This run uses the ASAP7 PDK with modified .lib files. The gates' delay, capacitance and power values were changed, so the results differ from those of the original ASAP7. The other PDK files (.lef, .gds, wire RC) are unchanged.

[src/rtl/mem_arbiter_pkg.sv]
// mem_arbiter_pkg: shared constants, FSM encoding and sizing helper for mem_arbiter
package mem_arbiter_pkg;

    localparam logic CLI_ICACHE = 1'b0;
    localparam logic CLI_DCACHE = 1'b1;

    typedef enum logic {
        IDLE  = 1'b0,
        WDATA = 1'b1
    } state_t;

    // Counter/pointer width; never below 1 so single-beat configs still elaborate.
    function automatic int ceil_log2(input int x);
        return (x <= 2) ? 1 : $clog2(x);
    endfunction

endpackage

[src/rtl/mem_arbiter_if.sv]
// mem_arbiter_if: two cache clients plus one main-memory port bundled as one interface
//   master : arbiter view (drives ready/resp to clients, request/data to memory)
//   slave  : environment view (caches and memory model)
interface mem_arbiter_if #(
    parameter int ADDR_BITS = 28,
    parameter int DATA_BITS = 128
);
    logic [1:0]                 cli_req_val;
    logic [1:0]                 cli_req_rdy;
    logic [2*ADDR_BITS-1:0]     cli_req_addr;
    logic [1:0]                 cli_req_rw;
    logic [1:0]                 cli_req_data_valid;
    logic [1:0]                 cli_req_data_ready;
    logic [2*DATA_BITS-1:0]     cli_req_data_bits;
    logic [2*DATA_BITS/8-1:0]   cli_req_data_mask;
    logic [1:0]                 cli_resp_val;
    logic                       mem_req_val;
    logic                       mem_req_rdy;
    logic [ADDR_BITS-1:0]       mem_req_addr;
    logic                       mem_req_rw;
    logic                       mem_req_data_valid;
    logic                       mem_req_data_ready;
    logic [DATA_BITS-1:0]       mem_req_data_bits;
    logic [DATA_BITS/8-1:0]     mem_req_data_mask;
    logic                       mem_resp_val;

    modport master (
        input  cli_req_val, cli_req_addr, cli_req_rw, cli_req_data_valid,
               cli_req_data_bits, cli_req_data_mask, mem_req_rdy,
               mem_req_data_ready, mem_resp_val,
        output cli_req_rdy, cli_req_data_ready, cli_resp_val, mem_req_val,
               mem_req_addr, mem_req_rw, mem_req_data_valid,
               mem_req_data_bits, mem_req_data_mask
    );

    modport slave (
        output cli_req_val, cli_req_addr, cli_req_rw, cli_req_data_valid,
               cli_req_data_bits, cli_req_data_mask, mem_req_rdy,
               mem_req_data_ready, mem_resp_val,
        input  cli_req_rdy, cli_req_data_ready, cli_resp_val, mem_req_val,
               mem_req_addr, mem_req_rw, mem_req_data_valid,
               mem_req_data_bits, mem_req_data_mask
    );
endinterface

[src/rtl/mem_arbiter_owner_fifo.sv]
// owner_fifo: 1-bit-wide FIFO recording which client owns each outstanding read
//   clk, reset (async active-low); push/din write the tail; pop drops head;
//   full, empty, head reflect registered state.
import mem_arbiter_pkg::*;

module owner_fifo #(
    parameter int DEPTH = 4
) (
    input  logic clk,
    input  logic reset,
    input  logic push,
    input  logic pop,
    input  logic din,
    output logic full,
    output logic empty,
    output logic head
);
    localparam int AW = ceil_log2(DEPTH);

    logic [DEPTH-1:0] mem;
    logic [AW:0]      wp, rp;

    always_ff @(posedge clk or negedge reset) begin
        if (!reset) begin
            mem <= '0;
            wp  <= '0;
            rp  <= '0;
        end else begin
            if (push) begin
                mem[wp[AW-1:0]] <= din;
                wp <= wp + 1'b1;
            end
            if (pop) rp <= rp + 1'b1;
        end
    end

    // Extra pointer bit separates a wrapped (full) FIFO from an empty one.
    assign empty = (wp == rp);
    assign full  = (wp[AW] != rp[AW]) && (wp[AW-1:0] == rp[AW-1:0]);
    assign head  = mem[rp[AW-1:0]];
endmodule

[src/rtl/mem_arbiter.sv]
// mem_arbiter: icache/dcache arbiter onto one main-memory request/data channel
//   clk, reset (async active-low); bus = mem_arbiter_if.master carrying both
//   client ports and the memory port. Define ARB_RR_EN for round-robin grant;
//   otherwise dcache has fixed priority over icache.
import mem_arbiter_pkg::*;

module mem_arbiter #(
    parameter int ADDR_BITS   = 28,
    parameter int DATA_BITS   = 128,
    parameter int BEATS       = 4,
    parameter int OWNER_DEPTH = 4
) (
    input  logic          clk,
    input  logic          reset,
    mem_arbiter_if.master bus
);
    localparam int CW = ceil_log2(BEATS);
    localparam logic [CW-1:0] LAST = CW'(BEATS - 1);

    state_t         state, state_nx;
    logic           wowner;
    logic [CW-1:0]  wcnt, rcnt;
    logic           full, empty, head;
    logic [1:0]     elig;
    logic           g, rw_g, hs, beat, rbeat, pop;

    // A read is only eligible while there is room to remember its owner.
    assign elig  = bus.cli_req_val & (bus.cli_req_rw | {2{~full}});
    assign rw_g  = g ? bus.cli_req_rw[1] : bus.cli_req_rw[0];
    assign hs    = (state == IDLE) && (|elig) && bus.mem_req_rdy;
    assign beat  = (state == WDATA) && bus.mem_req_data_ready &&
                   (wowner ? bus.cli_req_data_valid[1] : bus.cli_req_data_valid[0]);
    assign rbeat = bus.mem_resp_val && !empty;
    assign pop   = rbeat && (rcnt == LAST);

`ifdef ARB_RR_EN
    // rr_ptr holds the client served last; on a tie the other one wins.
    logic rr_ptr;
    assign g = (&elig) ? ~rr_ptr : elig[CLI_DCACHE];
    always_ff @(posedge clk or negedge reset) begin
        if (!reset) rr_ptr <= CLI_ICACHE;
        else if (hs) rr_ptr <= g;
    end
`else
    assign g = elig[CLI_DCACHE];
`endif

    owner_fifo #(.DEPTH(OWNER_DEPTH)) u_owner_fifo (
        .clk   (clk),
        .reset (reset),
        .push  (hs && !rw_g),
        .pop   (pop),
        .din   (g),
        .full  (full),
        .empty (empty),
        .head  (head)
    );

    always_ff @(posedge clk or negedge reset) begin
        if (!reset) begin
            state  <= IDLE;
            wowner <= CLI_ICACHE;
            wcnt   <= '0;
            rcnt   <= '0;
        end else begin
            state <= state_nx;
            if (hs && rw_g) begin
                wowner <= g;
                wcnt   <= '0;
            end else if (beat) begin
                wcnt <= (wcnt == LAST) ? '0 : wcnt + 1'b1;
            end
            if (rbeat) rcnt <= (rcnt == LAST) ? '0 : rcnt + 1'b1;
        end
    end

    // Outputs are forced to zero while reset is held, even with clients active.
    always_comb begin
        state_nx                = state;
        bus.cli_req_rdy         = '0;
        bus.cli_req_data_ready  = '0;
        bus.cli_resp_val        = '0;
        bus.mem_req_val         = 1'b0;
        bus.mem_req_addr        = '0;
        bus.mem_req_rw          = 1'b0;
        bus.mem_req_data_valid  = 1'b0;
        bus.mem_req_data_bits   = '0;
        bus.mem_req_data_mask   = '0;
        if (reset) begin
            bus.cli_resp_val[head] = rbeat;
            if (state == IDLE) begin
                bus.mem_req_val    = |elig;
                bus.mem_req_addr   = g ? bus.cli_req_addr[2*ADDR_BITS-1:ADDR_BITS]
                                       : bus.cli_req_addr[ADDR_BITS-1:0];
                bus.mem_req_rw     = rw_g;
                bus.cli_req_rdy[g] = (|elig) && bus.mem_req_rdy;
                if (hs && rw_g) state_nx = WDATA;
            end else begin
                bus.mem_req_data_valid = wowner ? bus.cli_req_data_valid[1]
                                                : bus.cli_req_data_valid[0];
                bus.mem_req_data_bits  = wowner ? bus.cli_req_data_bits[2*DATA_BITS-1:DATA_BITS]
                                                : bus.cli_req_data_bits[DATA_BITS-1:0];
                bus.mem_req_data_mask  = wowner ? bus.cli_req_data_mask[2*DATA_BITS/8-1:DATA_BITS/8]
                                                : bus.cli_req_data_mask[DATA_BITS/8-1:0];
                bus.cli_req_data_ready[wowner] = bus.mem_req_data_ready;
                if (beat && wcnt == LAST) state_nx = IDLE;
            end
        end
    end
endmodule

[src/flat_wrapper.sv]
// flat-port wrapper written by rule: the top's interface ports become plain ports
module mem_arbiter_flat 
#(
    parameter int ADDR_BITS   = 28,
    parameter int DATA_BITS   = 128,
    parameter int BEATS       = 4,
    parameter int OWNER_DEPTH = 4
)
  (clk, reset, bus_cli_req_val, bus_cli_req_addr, bus_cli_req_rw, bus_cli_req_data_valid, bus_cli_req_data_bits, bus_cli_req_data_mask, bus_mem_req_rdy, bus_mem_req_data_ready, bus_mem_resp_val, bus_cli_req_rdy, bus_cli_req_data_ready, bus_cli_resp_val, bus_mem_req_val, bus_mem_req_addr, bus_mem_req_rw, bus_mem_req_data_valid, bus_mem_req_data_bits, bus_mem_req_data_mask);
  mem_arbiter_if #(.ADDR_BITS(ADDR_BITS), .DATA_BITS(DATA_BITS)) bus_i ();
  input  logic clk;
  input  logic reset;
  input wire logic [$bits(bus_i.cli_req_val)-1:0] bus_cli_req_val;
  input wire logic [$bits(bus_i.cli_req_addr)-1:0] bus_cli_req_addr;
  input wire logic [$bits(bus_i.cli_req_rw)-1:0] bus_cli_req_rw;
  input wire logic [$bits(bus_i.cli_req_data_valid)-1:0] bus_cli_req_data_valid;
  input wire logic [$bits(bus_i.cli_req_data_bits)-1:0] bus_cli_req_data_bits;
  input wire logic [$bits(bus_i.cli_req_data_mask)-1:0] bus_cli_req_data_mask;
  input wire logic [$bits(bus_i.mem_req_rdy)-1:0] bus_mem_req_rdy;
  input wire logic [$bits(bus_i.mem_req_data_ready)-1:0] bus_mem_req_data_ready;
  input wire logic [$bits(bus_i.mem_resp_val)-1:0] bus_mem_resp_val;
  output wire logic [$bits(bus_i.cli_req_rdy)-1:0] bus_cli_req_rdy;
  output wire logic [$bits(bus_i.cli_req_data_ready)-1:0] bus_cli_req_data_ready;
  output wire logic [$bits(bus_i.cli_resp_val)-1:0] bus_cli_resp_val;
  output wire logic [$bits(bus_i.mem_req_val)-1:0] bus_mem_req_val;
  output wire logic [$bits(bus_i.mem_req_addr)-1:0] bus_mem_req_addr;
  output wire logic [$bits(bus_i.mem_req_rw)-1:0] bus_mem_req_rw;
  output wire logic [$bits(bus_i.mem_req_data_valid)-1:0] bus_mem_req_data_valid;
  output wire logic [$bits(bus_i.mem_req_data_bits)-1:0] bus_mem_req_data_bits;
  output wire logic [$bits(bus_i.mem_req_data_mask)-1:0] bus_mem_req_data_mask;
  assign bus_i.cli_req_val = bus_cli_req_val;
  assign bus_i.cli_req_addr = bus_cli_req_addr;
  assign bus_i.cli_req_rw = bus_cli_req_rw;
  assign bus_i.cli_req_data_valid = bus_cli_req_data_valid;
  assign bus_i.cli_req_data_bits = bus_cli_req_data_bits;
  assign bus_i.cli_req_data_mask = bus_cli_req_data_mask;
  assign bus_i.mem_req_rdy = bus_mem_req_rdy;
  assign bus_i.mem_req_data_ready = bus_mem_req_data_ready;
  assign bus_i.mem_resp_val = bus_mem_resp_val;
  assign bus_cli_req_rdy = bus_i.cli_req_rdy;
  assign bus_cli_req_data_ready = bus_i.cli_req_data_ready;
  assign bus_cli_resp_val = bus_i.cli_resp_val;
  assign bus_mem_req_val = bus_i.mem_req_val;
  assign bus_mem_req_addr = bus_i.mem_req_addr;
  assign bus_mem_req_rw = bus_i.mem_req_rw;
  assign bus_mem_req_data_valid = bus_i.mem_req_data_valid;
  assign bus_mem_req_data_bits = bus_i.mem_req_data_bits;
  assign bus_mem_req_data_mask = bus_i.mem_req_data_mask;
  mem_arbiter #(.ADDR_BITS(ADDR_BITS), .DATA_BITS(DATA_BITS), .BEATS(BEATS), .OWNER_DEPTH(OWNER_DEPTH)) u_core (.clk(clk), .reset(reset), .bus(bus_i));
endmodule
[config.mk]
export PLATFORM = asap7
export DESIGN_NAME = mem_arbiter_flat
export DESIGN_NICKNAME = d
export VERILOG_FILES = /design/src/rtl/mem_arbiter_pkg.sv /design/src/rtl/mem_arbiter_if.sv /design/src/rtl/mem_arbiter_owner_fifo.sv /design/src/rtl/mem_arbiter.sv /design/src/flat_wrapper.sv
export SDC_FILE = /design/constraint.sdc
export NUM_CORES = 1
export LEC_CHECK = 0
export ABC_AREA = 1
export BC_NLDM_LIB_FILES = /design/modified/asap7sc7p5t_AO_RVT_FF_nldm_211120.lib /design/modified/asap7sc7p5t_INVBUF_RVT_FF_nldm_220122.lib /design/modified/asap7sc7p5t_OA_RVT_FF_nldm_211120.lib /design/modified/asap7sc7p5t_SIMPLE_RVT_FF_nldm_211120.lib /design/modified/asap7sc7p5t_SEQ_RVT_FF_nldm_220123.lib
export BUFFER_PORTS_ARGS = -buffer_cell BUFx2_ASAP7_75t_R
export CORE_AREA = 1.5 1.5 16.8 17
export CORNER = BC
export CTS_CLUSTER_SIZE = 14
export DETAILED_ROUTE_END_ITERATION = 7
export DIE_AREA = 0 0 18.3 18.5
export HOLD_SLACK_MARGIN = 6.0
export PLACE_DENSITY = 0.65
export SLEW_MARGIN = 5
export SYNTH_ARGS = -nofsm -noshare
export SYNTH_HDL_FRONTEND = slang
export SYNTH_HIERARCHICAL = 1
export SYNTH_MINIMUM_KEEP_SIZE = 0
export SYNTH_SLANG_ARGS = --single-unit
[constraint.sdc]
# times in ps, capacitances in fF
create_clock -name clk -period 190 [get_ports clk]
set_input_delay 19 -clock clk [delete_from_list [all_inputs] [get_ports clk]]
set_output_delay 19 -clock clk [all_outputs]
set_load 1 [all_outputs]
[asap7_excerpts/config.mk]
# Excerpt of asap7/config.mk
# The design's config.mk overrides what is set with ?=.
export DONT_USE_CELLS          = *x1p*_ASAP7* *xp*_ASAP7*
export DONT_USE_CELLS          += SDF* ICG*
export PLACE_DENSITY ?= 0.60
export MIN_ROUTING_LAYER       ?= M2
export MIN_CLK_ROUTING_LAYER   ?= M4
export MAX_ROUTING_LAYER       ?= M7
[asap7_excerpts/tech.lef]
# Excerpt of asap7/lef/asap7_tech_1x_201209.lef
LAYER M2
  TYPE ROUTING ;
  DIRECTION HORIZONTAL ;
  WIDTH 0.018 ;
  PITCH 0.045 0.036 ;
END M2
LAYER M3
  TYPE ROUTING ;
  DIRECTION VERTICAL ;
  PITCH 0.036 ;
  WIDTH 0.018 ;
END M3
LAYER M4
  TYPE ROUTING ;
  DIRECTION HORIZONTAL ;
  PITCH 0.048 ;
  WIDTH 0.024 ;
END M4
LAYER M5
  TYPE ROUTING ;
  DIRECTION VERTICAL ;
  PITCH 0.048 ;
  WIDTH 0.024 ;
END M5
LAYER M6
  TYPE ROUTING ;
  DIRECTION HORIZONTAL ;
  PITCH 0.064 ;
  WIDTH 0.032 ;
END M6
LAYER M7
  TYPE ROUTING ;
  DIRECTION VERTICAL ;
  PITCH 0.064 ;
  WIDTH 0.032 ;
  TYPE ROUTING ;
  DIRECTION VERTICAL ;
END M7
# Excerpt of asap7/lef/asap7sc7p5t_28_R_1x_220121a.lef
SITE asap7sc7p5t
  CLASS CORE ;
  SIZE 0.054 BY 0.270 ;
END asap7sc7p5t
[asap7_excerpts/setRC.tcl]
# Excerpt of asap7/setRC.tcl
# kohm/um and fF/um, for estimates until the routed wires are extracted.
set_layer_rc -layer M2 -resistance 4.62311E-02 -capacitance 1.84542E-01
set_layer_rc -layer M3 -resistance 3.63251E-02 -capacitance 1.53955E-01
set_layer_rc -layer M4 -resistance 2.03083E-02 -capacitance 1.89434E-01
set_layer_rc -layer M5 -resistance 1.93005E-02 -capacitance 1.71593E-01
set_layer_rc -layer M6 -resistance 1.18619E-02 -capacitance 1.76146E-01
set_layer_rc -layer M7 -resistance 1.25311E-02 -capacitance 1.47030E-01
set_wire_rc -signal -resistance 3.23151E-02 -capacitance 1.73323E-01
set_wire_rc -clock -resistance 5.13971E-02 -capacitance 1.44549E-01
[asap7_excerpts/modified/cells.lib]
/* modified .lib: these are not the original PDK's values */
/* Excerpt of the modified library that the flow read. It holds, for a selection of cell families,
   the type with the most instances after synthesis of the first run. Some cells of the worst setup
   path after layout of the first run are included. Some of that path's arcs have their delay table,
   with only the index points near the path's slews and loads. Further tables are examples, with
   their first few index points only. All files have the units and conditions of the first. Other
   cells, attributes and tables are omitted. */
/* /design/modified/asap7sc7p5t_AO_RVT_FF_nldm_211120.lib (modified) */
library (asap7sc7p5t_AO_RVT_FF_nldm_211120) {
  delay_model : table_lookup;
  capacitive_load_unit (1,ff);
  leakage_power_unit : "1pW";
  time_unit : "1ps";
  voltage_unit : "1V";
  input_threshold_pct_fall : 50;
  input_threshold_pct_rise : 50;
  nom_voltage : 0.77;
  output_threshold_pct_fall : 50;
  output_threshold_pct_rise : 50;
  slew_lower_threshold_pct_fall : 10;
  slew_lower_threshold_pct_rise : 10;
  slew_upper_threshold_pct_fall : 90;
  slew_upper_threshold_pct_rise : 90;
  lu_table_template (delay_template_7x7_x1) {
    variable_1 : input_net_transition;
    variable_2 : total_output_net_capacitance;
  }
  power_lut_template (power_template_7x7_x1) {
    variable_1 : input_transition_time;
    variable_2 : total_output_net_capacitance;
  }
  cell (AO22x1_ASAP7_75t_R) {
    area : 0.13122;
    leakage_power () {
      value : 98.4723;
    }
    pin (Y) {
      direction : output;
      function : "(A1 * A2) + (B1 * B2)";
      max_capacitance : 46.08;
      timing () {
        related_pin : "A1";
        timing_sense : positive_unate;
        timing_type : combinational;
        cell_rise (delay_template_7x7_x1) {
          index_1 ("5, 10");
          index_2 ("0.72, 1.44");
          values ( \
            "13.5781, 15.7494", \
            "14.4194, 16.5879" \
          );
        }
      }
      internal_power () {
        related_pin : "B2";
        when : "(!A1 * !A2 * B1)";
        rise_power (power_template_7x7_x1) {
          index_1 ("5, 10, 20");
          index_2 ("0.72, 1.44");
          values ( \
            "0.227794, 0.237108", \
            "0.220065, 0.228836", \
            "0.213218, 0.219083" \
          );
        }
      }
    }
    pin (A1) {
      direction : input;
      capacitance : 0.564565;
      rise_capacitance : 0.564565;
      fall_capacitance : 0.564246;
    }
    pin (A2) {
      direction : input;
      capacitance : 0.613486;
      rise_capacitance : 0.605955;
      fall_capacitance : 0.613486;
    }
    pin (B1) {
      direction : input;
      capacitance : 0.597701;
      rise_capacitance : 0.597701;
      fall_capacitance : 0.59064;
    }
    pin (B2) {
      direction : input;
      capacitance : 0.633935;
      rise_capacitance : 0.633935;
      fall_capacitance : 0.633151;
    }
  }
}
/* /design/modified/asap7sc7p5t_INVBUF_RVT_FF_nldm_220122.lib (modified) */
library (asap7sc7p5t_INVBUF_RVT_FF_nldm_211120) {
  lu_table_template (delay_template_7x7_x1) {
    variable_1 : input_net_transition;
    variable_2 : total_output_net_capacitance;
  }
  cell (BUFx12f_ASAP7_75t_R) {
    area : 0.26244;
    pin (Y) {
      direction : output;
      function : "A";
      max_capacitance : 368.64;
      timing () {
        related_pin : "A";
        timing_sense : positive_unate;
        timing_type : combinational;
        cell_rise (delay_template_7x7_x1) {
          index_1 ("10, 20");
          index_2 ("5.76, 11.52");
          values ( \
            "11.1637, 12.7221", \
            "13.2538, 14.8302" \
          );
        }
      }
    }
    pin (A) {
      direction : input;
      capacitance : 3.07007;
      rise_capacitance : 3.07007;
      fall_capacitance : 3.06435;
    }
  }
  cell (BUFx2_ASAP7_75t_R) {
    area : 0.0729;
    leakage_power () {
      value : 130.468;
    }
    pin (Y) {
      direction : output;
      function : "A";
      max_capacitance : 92.16;
    }
    pin (A) {
      direction : input;
      capacitance : 0.68091;
      rise_capacitance : 0.68091;
      fall_capacitance : 0.680513;
    }
  }
  cell (INVx1_ASAP7_75t_R) {
    area : 0.04374;
    leakage_power () {
      value : 42.7272;
    }
    pin (Y) {
      direction : output;
      function : "!A";
      max_capacitance : 46.08;
      timing () {
        related_pin : "A";
        timing_sense : negative_unate;
        timing_type : combinational;
        cell_rise (delay_template_7x7_x1) {
          index_1 ("5, 10, 20");
          index_2 ("0.72, 1.44");
          values ( \
            "3.50068, 4.83177", \
            "4.49689, 5.96524", \
            "5.90671, 7.85713" \
          );
        }
      }
    }
    pin (A) {
      direction : input;
      capacitance : 0.635856;
      rise_capacitance : 0.635821;
      fall_capacitance : 0.635856;
    }
  }
}
/* /design/modified/asap7sc7p5t_OA_RVT_FF_nldm_211120.lib (modified) */
library (asap7sc7p5t_OA_RVT_FF_nldm_211120) {
  lu_table_template (delay_template_7x7_x1) {
    variable_1 : input_net_transition;
    variable_2 : total_output_net_capacitance;
  }
  power_lut_template (power_template_7x7_x1) {
    variable_1 : input_transition_time;
    variable_2 : total_output_net_capacitance;
  }
  cell (OAI21x1_ASAP7_75t_R) {
    area : 0.11664;
    leakage_power () {
      value : 88.8274;
    }
    pin (Y) {
      direction : output;
      function : "(!A1 * !A2) + (!B)";
      max_capacitance : 46.08;
      timing () {
        related_pin : "A1";
        timing_sense : negative_unate;
        timing_type : combinational;
        cell_rise (delay_template_7x7_x1) {
          index_1 ("5, 10");
          index_2 ("1.44, 2.88");
          values ( \
            "8.87224, 12.3197", \
            "10.2443, 13.7023" \
          );
        }
      }
      internal_power () {
        related_pin : "B";
        when : "(!A1 * A2)";
        rise_power (power_template_7x7_x1) {
          index_1 ("5, 10");
          index_2 ("0.72, 1.44, 2.88");
          values ( \
            "0.546964, 0.55754, 0.57225", \
            "0.534293, 0.540675, 0.554159" \
          );
        }
      }
    }
    pin (A1) {
      direction : input;
      capacitance : 1.27639;
      rise_capacitance : 1.27639;
      fall_capacitance : 1.26167;
    }
    pin (A2) {
      direction : input;
      capacitance : 1.11129;
      rise_capacitance : 1.10994;
      fall_capacitance : 1.11129;
    }
    pin (B) {
      direction : input;
      capacitance : 1.42026;
      rise_capacitance : 1.41962;
      fall_capacitance : 1.42026;
    }
  }
}
/* /design/modified/asap7sc7p5t_SIMPLE_RVT_FF_nldm_211120.lib (modified) */
library (asap7sc7p5t_SIMPLE_RVT_FF_nldm_250407) {
  lu_table_template (delay_template_7x7) {
    variable_1 : input_net_transition;
    variable_2 : total_output_net_capacitance;
  }
  cell (AND3x1_ASAP7_75t_R) {
    area : 0.08748;
    cell_leakage_power : 81.2477;
    leakage_power () {
      value : 81.2477;
    }
    pin (Y) {
      direction : output;
      function : "(A * B * C)";
      max_capacitance : 46.08;
      timing () {
        related_pin : "A";
        timing_sense : positive_unate;
        timing_type : combinational;
        cell_rise (delay_template_7x7) {
          index_1 ("5, 10, 20");
          index_2 ("0.72, 1.44");
          values ( \
            "16.5154, 19.1996", \
            "17.8321, 20.5013", \
            "20.442, 23.1253" \
          );
        }
      }
    }
    pin (A) {
      direction : input;
      capacitance : 0.77092;
      rise_capacitance : 0.769858;
      fall_capacitance : 0.77092;
    }
    pin (B) {
      direction : input;
      capacitance : 0.722687;
      rise_capacitance : 0.722687;
      fall_capacitance : 0.709506;
    }
    pin (C) {
      direction : input;
      capacitance : 0.761592;
      rise_capacitance : 0.761592;
      fall_capacitance : 0.747504;
    }
  }
  cell (NAND2x1_ASAP7_75t_R) {
    area : 0.08748;
    cell_leakage_power : 70.1019;
    leakage_power () {
      value : 70.1019;
    }
    pin (Y) {
      direction : output;
      function : "(!A) + (!B)";
      max_capacitance : 46.08;
      timing () {
        related_pin : "A";
        timing_sense : negative_unate;
        timing_type : combinational;
        cell_rise (delay_template_7x7) {
          index_1 ("5, 10");
          index_2 ("0.72, 1.44");
          values ( \
            "5.9713, 7.51304", \
            "7.23336, 8.78431" \
          );
        }
      }
    }
    pin (A) {
      direction : input;
      capacitance : 1.03582;
      rise_capacitance : 1.03582;
      fall_capacitance : 1.0035;
    }
    pin (B) {
      direction : input;
      capacitance : 1.03733;
      rise_capacitance : 1.03578;
      fall_capacitance : 1.03733;
    }
  }
  cell (NOR2x1_ASAP7_75t_R) {
    area : 0.08748;
    cell_leakage_power : 87.1585;
    leakage_power () {
      value : 87.1585;
    }
    pin (Y) {
      direction : output;
      function : "(!A * !B)";
      max_capacitance : 46.08;
    }
    pin (A) {
      direction : input;
      capacitance : 0.969602;
      rise_capacitance : 0.936948;
      fall_capacitance : 0.969602;
    }
    pin (B) {
      direction : input;
      capacitance : 0.982729;
      rise_capacitance : 0.982729;
      fall_capacitance : 0.980985;
    }
  }
  cell (NOR2x2_ASAP7_75t_R) {
    area : 0.1458;
    pin (Y) {
      direction : output;
      function : "(!A * !B)";
      max_capacitance : 92.16;
      timing () {
        related_pin : "B";
        timing_sense : negative_unate;
        timing_type : combinational;
        cell_rise (delay_template_7x7) {
          index_1 ("5, 10");
          index_2 ("1.44, 2.88, 5.76");
          values ( \
            "5.54205, 7.34325, 10.8085", \
            "6.80712, 8.71735, 12.1977" \
          );
        }
      }
    }
    pin (A) {
      direction : input;
      capacitance : 1.8764;
      rise_capacitance : 1.81451;
      fall_capacitance : 1.8764;
    }
    pin (B) {
      direction : input;
      capacitance : 1.98166;
      rise_capacitance : 1.98166;
      fall_capacitance : 1.9779;
    }
  }
  cell (OR3x1_ASAP7_75t_R) {
    area : 0.08748;
    cell_leakage_power : 69.8944;
    leakage_power () {
      value : 69.8944;
    }
    pin (Y) {
      direction : output;
      function : "(A) + (B) + (C)";
      max_capacitance : 46.08;
      timing () {
        related_pin : "A";
        timing_sense : positive_unate;
        timing_type : combinational;
        cell_rise (delay_template_7x7) {
          index_1 ("5, 10, 20");
          index_2 ("0.72, 1.44");
          values ( \
            "7.589, 9.17024", \
            "8.65807, 10.2413", \
            "10.1183, 11.7244" \
          );
        }
      }
    }
    pin (A) {
      direction : input;
      capacitance : 0.699454;
      rise_capacitance : 0.699454;
      fall_capacitance : 0.69814;
    }
    pin (B) {
      direction : input;
      capacitance : 0.65611;
      rise_capacitance : 0.643562;
      fall_capacitance : 0.65611;
    }
    pin (C) {
      direction : input;
      capacitance : 0.691507;
      rise_capacitance : 0.677484;
      fall_capacitance : 0.691507;
    }
  }
  cell (TIEHIx1_ASAP7_75t_R) {
    area : 0.04374;
    cell_leakage_power : 0.916737;
    leakage_power () {
      value : 0.916737;
    }
    pin (H) {
      direction : output;
      function : "1";
    }
  }
  cell (XOR2x2_ASAP7_75t_R) {
    area : 0.16038;
    cell_leakage_power : 228.694;
    leakage_power () {
      value : 228.694;
    }
    pin (Y) {
      direction : output;
      function : "(A * !B) + (!A * B)";
      max_capacitance : 92.16;
      timing () {
        related_pin : "B";
        timing_sense : non_unate;
        timing_type : combinational;
        cell_rise (delay_template_7x7) {
          index_1 ("10, 20, 40");
          index_2 ("1.44, 2.88");
          values ( \
            "26.6617, 29.4187", \
            "29.7699, 32.5245", \
            "34.4202, 37.1624" \
          );
        }
      }
    }
    pin (A) {
      direction : input;
      capacitance : 0.926118;
      rise_capacitance : 0.854409;
      fall_capacitance : 0.926118;
    }
    pin (B) {
      direction : input;
      capacitance : 1.00602;
      rise_capacitance : 1.00602;
      fall_capacitance : 0.999936;
    }
  }
}
/* /design/modified/asap7sc7p5t_SEQ_RVT_FF_nldm_220123.lib (modified) */
library (asap7sc7p5t_SEQ_RVT_FF_nldm_220123) {
  lu_table_template (delay_template_7x7) {
    variable_1 : input_net_transition;
    variable_2 : total_output_net_capacitance;
  }
  power_lut_template (passive_power_template_7x1) {
    variable_1 : input_transition_time;
  }
  cell (DFFASRHQNx1_ASAP7_75t_R) {
    area : 0.37908;
    leakage_power () {
      value : 183.044;
    }
    pin (QN) {
      direction : output;
      function : "IQN";
      max_capacitance : 46.08;
      timing () {
        related_pin : "CLK";
        timing_sense : non_unate;
        timing_type : rising_edge;
        cell_fall (delay_template_7x7) {
          index_1 ("10, 20");
          index_2 ("0.72, 1.44, 2.88");
          values ( \
            "23.2133, 25.6065, 29.4596", \
            "24.9226, 27.3121, 31.1705" \
          );
        }
      }
    }
    pin (CLK) {
      direction : input;
      capacitance : 0.689318;
      rise_capacitance : 0.689318;
      fall_capacitance : 0.689052;
      internal_power () {
        when : "(!D * !RESETN * !SETN * !QN)";
        rise_power (passive_power_template_7x1) {
          index_1 ("5, 10, 20");
          values ( \
            "0.57534, 0.567015, 0.558952" \
          );
        }
      }
    }
    pin (D) {
      direction : input;
      capacitance : 0.854098;
      rise_capacitance : 0.854098;
      fall_capacitance : 0.8501;
    }
    pin (RESETN) {
      direction : input;
      capacitance : 1.09999;
      rise_capacitance : 1.09999;
      fall_capacitance : 1.09642;
    }
    pin (SETN) {
      direction : input;
      capacitance : 1.59531;
      rise_capacitance : 1.59209;
      fall_capacitance : 1.59531;
    }
    ff (IQN,IQNN) {
      clear : "!SETN";
      clocked_on : "CLK";
      next_state : "!D";
      preset : "!RESETN";
    }
  }
}
Results with the modified .lib:
The excerpt's cells in the synthesized netlist of the first run

Instances and area:

| library cell     | count | area (sq um) |
|---|---|---|
| AO22x1           | 84    | 11.022 |
| INVx1            | 53    | 2.318 |
| OAI21x1          | 36    | 4.199 |
| NAND2x1          | 31    | 2.712 |
| BUFx2            | 21    | 1.531 |
| DFFASRHQNx1      | 16    | 6.065 |
| NOR2x1           | 16    | 1.400 |
| NOR2x2           | 5     | 0.729 |
| AND3x1           | 4     | 0.350 |
| OR3x1            | 4     | 0.350 |
| XOR2x2           | 3     | 0.481 |
| TIEHIx1          | 2     | 0.087 |
| BUFx12f          | 1     | 0.262 |
| other types (18) | 142   | 18.269 |
| total            | 418   | 49.776 |

Worst setup path after layout of the first run, arc by arc

Loads are pin plus wire capacitance. Wire resistance can move a delay away from a plain table lookup.

Kind: flip-flop to output port
Launch clock arrival: 32.8 ps

Arc by arc:

| library cell | arc       | edges        | wire delay to the input (ps) | input slew (ps) | load (fF) | cell delay (ps) |
|---|---|---|---|---|---|---|
| DFFASRHQNx1  | CLK to QN | rise to fall | 0.0                          | 14.7            | 1.77      | 27.2 |
| XOR2x2       | B to Y    | fall to rise | 0.1                          | 13.0            | 2.18      | 28.9 |
| INVx2        | A to Y    | rise to fall | 0.2                          | 11.8            | 2.08      | 4.6 |
| NOR2x2       | B to Y    | fall to rise | 0.2                          | 5.7             | 2.24      | 6.7 |
| INVx2        | A to Y    | rise to fall | 0.2                          | 9.3             | 2.15      | 4.3 |
| OAI21x1      | A1 to Y   | fall to rise | 0.1                          | 5.4             | 1.68      | 9.5 |
| BUFx6f       | A to Y    | rise to rise | 0.2                          | 14.6            | 16.31     | 16.0 |
| BUFx12f      | A to Y    | rise to rise | 2.6                          | 19.8            | 9.77      | 13.3 |
| OAI21x1      | A2 to Y   | rise to fall | 3.1                          | 13.1            | 0.75      | 7.0 |
| INVx1        | A to Y    | fall to rise | 0.1                          | 17.1            | 0.74      | 5.5 |
| OA21x2       | B to Y    | rise to rise | 0.1                          | 6.4             | 0.95      | 14.5 |
| BUFx3        | A to Y    | rise to rise | 0.1                          | 6.7             | 1.19      | 9.9 |

Data arrival time: 187.2 ps
Data required time: 171.0 ps
Path slack: -16.2 ps

Results with the modified .lib:
==> results of run 1 <==
[worst max-delay path, delay by kind of cell, from the launching register on]
kind	cells	cell delay (ps)
xor gates and xnor gates	1	29
buffers and inverters	6	54
AOI/OAI and AO/OA	3	31
DFF	1	27
and+or+nand+nor	1	7
[per-stage QoR]
stage | TNS, ps | util [%]
finish | -470 | 42.9
global route | -818 | 42.9
CTS | -395 | 41.1
detailed placement | 0 | 39.4
global placement | 0 | 39.4
floorplan | -0.600 | -
[final cells by class]
cell class	count	area share [%]
flip-flops and latches	16	6.12
repair buffers	597	49.2
inverters	60	2.93
multi-input cells	299	37.4
clock buffers	4	0.426
well taps	112	3.29
tie cells	16	0.706
[power groups by stage]
stage | registers (mW) | clock network, mW | logic (mW)
floorplan | 0.448 | 0 | 1.53
global placement | 0.448 | 0 | 2.30
detailed placement | 0.448 | 0 | 2.30
CTS | 0.436 | 0.108 | 2.49
global route | 0.440 | 0.114 | 2.81
finish | 0.435 | 0.108 | 2.72
[sequential cells by signal, summed over array words and instances, names as in the netlist]
register	count
u_core/u_owner_fifo/mem	4
u_core/u_owner_fifo/rp	3
u_core/u_owner_fifo/wp	3
u_core/rcnt	2
u_core/wcnt	2
u_core/state	1
u_core/wowner	1
[cells by family after synthesis]
group | share of synthesized area, %
flip-flops | 12.2
other | 0.176
XOR/XNOR | 1.96
AO/OA/AOI/OAI | 54.8
buffers and inverters | 13.9
AND/OR/NAND/NOR | 17.0
[routing by layer]
| metal | track usage [%] | vias to the layer above |
|---|---|---|
| M6 | 0 | 0 |
| M7 | 0 | - |
| M3 | 17.8 | 832 |
| M1 | - | 2654 |
| M4 | 10.5 | 304 |
| M5 | 6.61 | 0 |
| M2 | 19.1 | 3603 |
[worst max path at each step]
stage | start | end | slack [ps] | cells past startpoint
after global routing | u_core/u_owner_fifo/rp[2] | bus_mem_req_addr[3] | -22 | 11
after floorplan | u_core/u_owner_fifo/wp[1] | u_core/u_owner_fifo/mem[2] | -0.6 | 16
final | u_core/u_owner_fifo/rp[2] | bus_mem_req_addr[3] | -16 | 11
after global placement | u_core/u_owner_fifo/wp[2] | bus_mem_req_addr[4] | 6 | 10
after CTS | u_core/u_owner_fifo/rp[2] | bus_mem_req_addr[4] | -14 | 11
after detailed placement | u_core/u_owner_fifo/wp[2] | bus_mem_req_addr[4] | 4 | 10
[layout by cell type (no fill, tap or decap), types with 2 or more instances in the layout]
cell	count
AND3x1	4
INVx2	8
NAND3x1	8
BUFx4f	5
BUFx6f	9
AND2x2	2
BUFx12f	14
XNOR2x2	2
OR3x1	4
BUFx2	472
BUFx3	96
INVx3	2
NAND2x1	29
NOR2x2	5
NAND2x2	9
OA21x2	28
OR2x2	2
INVx1	48
OAI21x1	36
AO22x2	77
DFFASRHQNx1	16
TIEHIx1	16
XOR2x2	3
AOI21x1	3
NOR2x1	16
BUFx4	3
AO22x1	67
[timing repair]
action | 4_1_cts | 5_1_grt
resized for setup | 62 | 86
gates cloned | 5 | 7
pin swaps | 36 | 12
setup endpoints to repair | 135 | 146
hold buffers | 0 | 0
setup buffers | 16 | 9
==> run_results.csv, run 1 <==
group,metric,value,unit
synthesis,synth-seq-cells,16,
final_layout,diodes,0,
synthesis,syn-cell-area,49.8,µm²
worst_setup_path,critPathSlowestCell,"XOR2x2",
synthesis,ys_types,31,
floorplan,die_x,18.3,µm
route,drt_iter0_markers,190,
worst_setup_path,cp_cell_sequence,"XOR2x2 > INVx2 > NOR2x2 > INVx2 > OAI21x1 > BUFx6f > BUFx12f > OAI21x1 > INVx1 > OA21x2 > BUFx3",
timing,setup_ws,-16.2,ps
final_layout,area_growth,99.2,%
power,p_sw,1.25,mW
timing,fmaxAchievable,4850,MHz
clock_tree,cts_tree,"built",
worst_setup_path,cp-start-kind,"flop",
power,max-vdd-ir-drop,8.02,mV
global_routing,grt-ovfl-total,0,
run,cap_violations,0,
clock_tree,clock_sinks,16,
floorplan,core_area,231,µm²
worst_setup_path,r2r_cells,16,
min_path,hold_path_depth,4,
floorplan,io_pins,536,
timing,fin_hold_ws,8.00,ps
power,p_clk_share,3.3,%
synthesis,avgSynthCellArea,0.119,µm²
clock_tree,cts_root_buffer,"BUFx4",
power,p_int,2.01,mW
final_layout,seq_area,6.07,µm²
final_layout,multiInputGateArea,37.0,µm²
worst_setup_path,worst-path-max-fanout,7,
floorplan,core.rowCount,56,
worst_setup_path,end_kind,"output port",
synthesis,yosysWarnings,34,
run_status,status,"finished with violations",
worst_setup_path,max_stage_delay,29,ps
final_layout,drive_gt1_share,74.8,%
synthesis,synth.most_common_cell,"AO22x1",
route,ant_nets,0,
power,seq_power_share,13.3,%
synthesis,synthCells,418,
synthesis,yosys-top-cells-count,"AO22x1 (84), AO22x2 (60), INVx1 (53)",
route,routed.top_layer,"M5",
floorplan,fp.dieH,18.5,µm
power,p_per_area,32900,nW/µm²
route,routed_wl,3330,µm
min_path,hold_end,"u_core/state",
floorplan,die_area,339,µm²
timing,clock_skew,2.01,ps
min_path,min_from,"reset",
power,power.leakage,84.9,nW
global_routing,grt_max_degree,66,
timing,final_max_slew_viol_count,0,
power,p_comb_share,83.4,%
min_path,hold_class,"in -> reg",
clock_tree,path_clk_slew,15,ps
synthesis,ys_top_cells_by_area,"AO22x1 (22%), AO22x2 (18%), DFFASRHQNx1 (12%), OAI21x1 (8.4%), OA21x2 (5.7%)",
worst_setup_path,ff2ff_setup_slack,-4,ps
route,m2_length,1000,µm
place,place_area,91.2,µm²
run_status,violations,"setup timing",
global_routing,grt_pass1_wl,4450,µm
timing,rsz0062_at_grt,"yes",
global_routing,grt_pass1_vias,6712,
clock_tree,clkLatencyLatePin,34,ps
synthesis,synth_seq_area_share,12.2,%
place,portBuffers,535,
route,drc,0,
place,gp_congestion,0.629,
place,dp_cells,1063,
worst_setup_path,r2r_end,"u_core/u_owner_fifo/mem[2]",
worst_setup_path,crit_required,171,ps
route,vias_per_cell,6.70,
timing,slew-limit-headroom,76.7,%
timing,setup_viol,38,
route,dr.pass1.iters,4,
synthesis,synth_top_area_share,22.1,%
clock_tree,ctsLongestPathBuffers,2,
route,num_vias,7393,
power,swShare,38.4,%
worst_setup_path,worstSetupPathType,"reg -> out",
final_layout,fin_nets,1348,
timing,post-route-min-period,206,ps
timing,worst_pin_slew,74.5,ps
synthesis,dominantRegCellSynth,"DFFASRHQNx1",
route,route.m3.wl,1280,µm
synthesis,synthArstFlopShare,100,%
clock_tree,cts.htree.levels,1,
worst_setup_path,worstReg2RegStart,"u_core/u_owner_fifo/rp[2]",
synthesis,yosysTopAreaCell,"AO22x1",
global_routing,grt_use_total,10.8,%
worst_setup_path,cp.arrival,187,ps
floorplan,start_util,21.5,%
clock_tree,cts_made_buffers,3,
final_layout,final_cells,1104,
final_layout,fin_area,99.2,µm²
route,wl_per_cell,3.02,µm
place,hpwl,2830,µm
timing,min_period_over_period,109,%
place,dpl_worst_slack,3.95,ps
route,dr_wl_m4,676,µm
timing,finalHoldViolations,0,
power,total_power,3.27,mW
final_layout,fillers,1172,
No activity file was read; power rests on OpenSTA's default activity.
==> inputs of run 2 (changes only) <==
- CORE_AREA: 1.5 1.5 16.8 17 -> 1.5 1.5 17 17.2
- DIE_AREA: 0 0 18.3 18.5 -> 0 0 18.5 18.7
- PLACE_DENSITY: 0.65 -> 0.62
- clock period: 190 -> 230 ps (I/O delays scaled with it)
Results with the modified .lib:
==> run_results.csv, run 2 (synthesis results as in run 1) <==
group,metric,value,unit
timing,min_period_over_period,96.8,%
worst_setup_path,ff2ff_setup_slack,21,ps
run,cap_violations,0,
global_routing,grt_max_degree,42,
place,dp_cells,1056,
power,p_clk_share,3.7,%
global_routing,grt_pass1_vias,6592,
worst_setup_path,max_stage_delay,37,ps
final_layout,fin_nets,1311,
final_layout,drive_gt1_share,71.6,%
global_routing,grt_use_total,10.3,%
floorplan,die_area,346,µm²
power,swShare,40.1,%
place,portBuffers,535,
final_layout,fillers,1224,
floorplan,fp.dieH,18.7,µm
final_layout,fin_area,91.9,µm²
timing,worst_pin_slew,77.4,ps
worst_setup_path,cp_cell_sequence,"NOR2x2 > AND2x4 > BUFx6f > AO22x1 > BUFx2",
route,dr.pass1.iters,3,
route,wl_per_cell,2.99,µm
clock_tree,cts_root_buffer,"BUFx4",
worst_setup_path,cp-start-kind,"flop",
clock_tree,cts.htree.levels,1,
power,p_int,1.41,mW
worst_setup_path,path_delay_family,"simple AND/OR/NAND/NOR gates",
floorplan,core.rowCount,57,
floorplan,die_x,18.5,µm
final_layout,final_cells,1069,
route,num_vias,6978,
clock_tree,cts_tree,"built",
worst_setup_path,cp.arrival,200,ps
timing,final_max_slew_viol_count,0,
route,ant_nets,0,
power,p_sw,944,µW
floorplan,start_util,20.9,%
worst_setup_path,crit_buf_inv,2,
timing,slew-limit-headroom,75.8,%
final_layout,diodes,0,
floorplan,core_area,238,µm²
final_layout,largest_reg_flops,4,
final_layout,final_util,38.7,%
clock_tree,ctsLongestPathBuffers,2,
timing,fin_hold_ws,10.8,ps
timing,fin_setup_tns,0,ps
route,routed_wl,3190,µm
worst_setup_path,end_kind,"output port",
worst_setup_path,worstSetupPathType,"reg -> out",
power,p_comb_share,80.6,%
place,place_area,90.5,µm²
final_layout,area_growth,84.7,%
final_layout,seq_area,6.07,µm²
min_path,hold_path_depth,4,
power,seq_power_share,15.7,%
final_layout,reg_top3,"u_core/u_owner_fifo/mem (4), u_core/u_owner_fifo/rp (3), u_core/u_owner_fifo/wp (3)",
timing,post-route-min-period,223,ps
worst_setup_path,critPathSlowestCell,"DFFASRHQNx1",
clock_tree,clock_sinks,16,
final_layout,regMostFlops,"u_core/u_owner_fifo/mem",
place,dpl_worst_slack,13.9,ps
route,vias_per_cell,6.53,
final_layout,final_cell_mix,"BUFx2 (535), AO22x1 (84), AO22x2 (60)",
timing,fmaxAchievable,4490,MHz
place,hpwl,2810,µm
clock_tree,clkLatencyLatePin,33,ps
timing,clock_skew,1.45,ps
final_layout,multiInputGateArea,36.7,µm²
run_status,status,"finished clean",
timing,setup_ws,7.26,ps
route,drt_iter0_markers,153,
worst_setup_path,worstReg2RegStart,"u_core/u_owner_fifo/rp[0]",
global_routing,grt_pass1_wl,4350,µm
power,p_per_area,25600,nW/µm²
clock_tree,cts_made_buffers,3,
final_layout,layout_commonest_cell,"BUFx2",
min_path,hold_class,"in -> reg",
timing,finalHoldViolations,0,
worst_setup_path,r2r_end,"u_core/u_owner_fifo/mem[2]",
worst_setup_path,crit_required,207,ps
route,drc,0,
clock_tree,path_clk_slew,15,ps
min_path,min_from,"reset",
timing,setup_viol,0,
power,power.leakage,72.0,nW
global_routing,grt-ovfl-total,0,
worst_setup_path,r2r_cells,16,
floorplan,io_pins,536,
worst_setup_path,worst-path-max-fanout,41,
power,max-vdd-ir-drop,6.16,mV
power,total_power,2.35,mW
min_path,hold_end,"u_core/state",
place,gp_congestion,0.621,
==> run 2: worst max-delay path by stage <==
stage,startpoint,endpoint,cells past startpoint
detailed placement,u_core/u_owner_fifo/wp[1],u_core/u_owner_fifo/mem[2],15
global route,u_core/u_owner_fifo/rp[0],bus_mem_req_addr[9],12
finish,u_core/state,bus_mem_req_data_mask[10],5
floorplan,u_core/u_owner_fifo/wp[1],u_core/u_owner_fifo/mem[2],16
CTS,u_core/u_owner_fifo/rp[1],bus_mem_req_addr[23],12
global placement,u_core/u_owner_fifo/wp[1],u_core/u_owner_fifo/mem[2],15
==> run 2: final cells by class <==
class	count	area share (%)
Inverter	60	3.06
Sequential cell	16	6.60
Multi-Input combinational cell	299	40.0
Tie cell	16	0.761
Timing Repair Buffer	560	45.5
Clock buffer	4	0.460
Tap cell	114	3.62
==> run 2: repair_timing <==
| action | in CTS | in global routing |
|---|---|---|
| endpoints found under the hold margin | 0 | 0 |
| pin swaps | 1 | 2 |
| hold buffers | 0 | 0 |
| gates resized for setup | 2 | 7 |
| cloned | 0 | 1 |
| setup buffers | 2 | 6 |
| endpoints found under the setup margin | 30 | 31 |
==> run 2: per-layer routing <==
metal	wire length [µm]	share of wire (%)	vias to the layer above	GRT usage [%]
M2	981	31	3357	18.7
M5	394	12	2	6.67
M7	0	0	-	0
M3	1160	36	748	16.2
M6	0	0	0	0
M1	-	-	2581	-
M4	658	21	290	10.1
==> run 2: power by group through the flow <==
stage | combinational (mW) | sequential, mW | clock [mW]
3_5_place_dp | 1.85 | 0.383 | 0
2_1_floorplan | 1.27 | 0.370 | 0
5_1_grt | 1.98 | 0.374 | 0.0927
6_report | 1.90 | 0.369 | 0.0879
4_1_cts | 1.87 | 0.372 | 0.0895
3_3_place_gp | 1.85 | 0.382 | 0
==> run 2: tightest hold or removal path, delay by kind of cell <==
family	cells	cell delay, ps
buffers and inverters	2	16
AO/OA/AOI/OAI	1	7
AND/OR/NAND/NOR	1	4
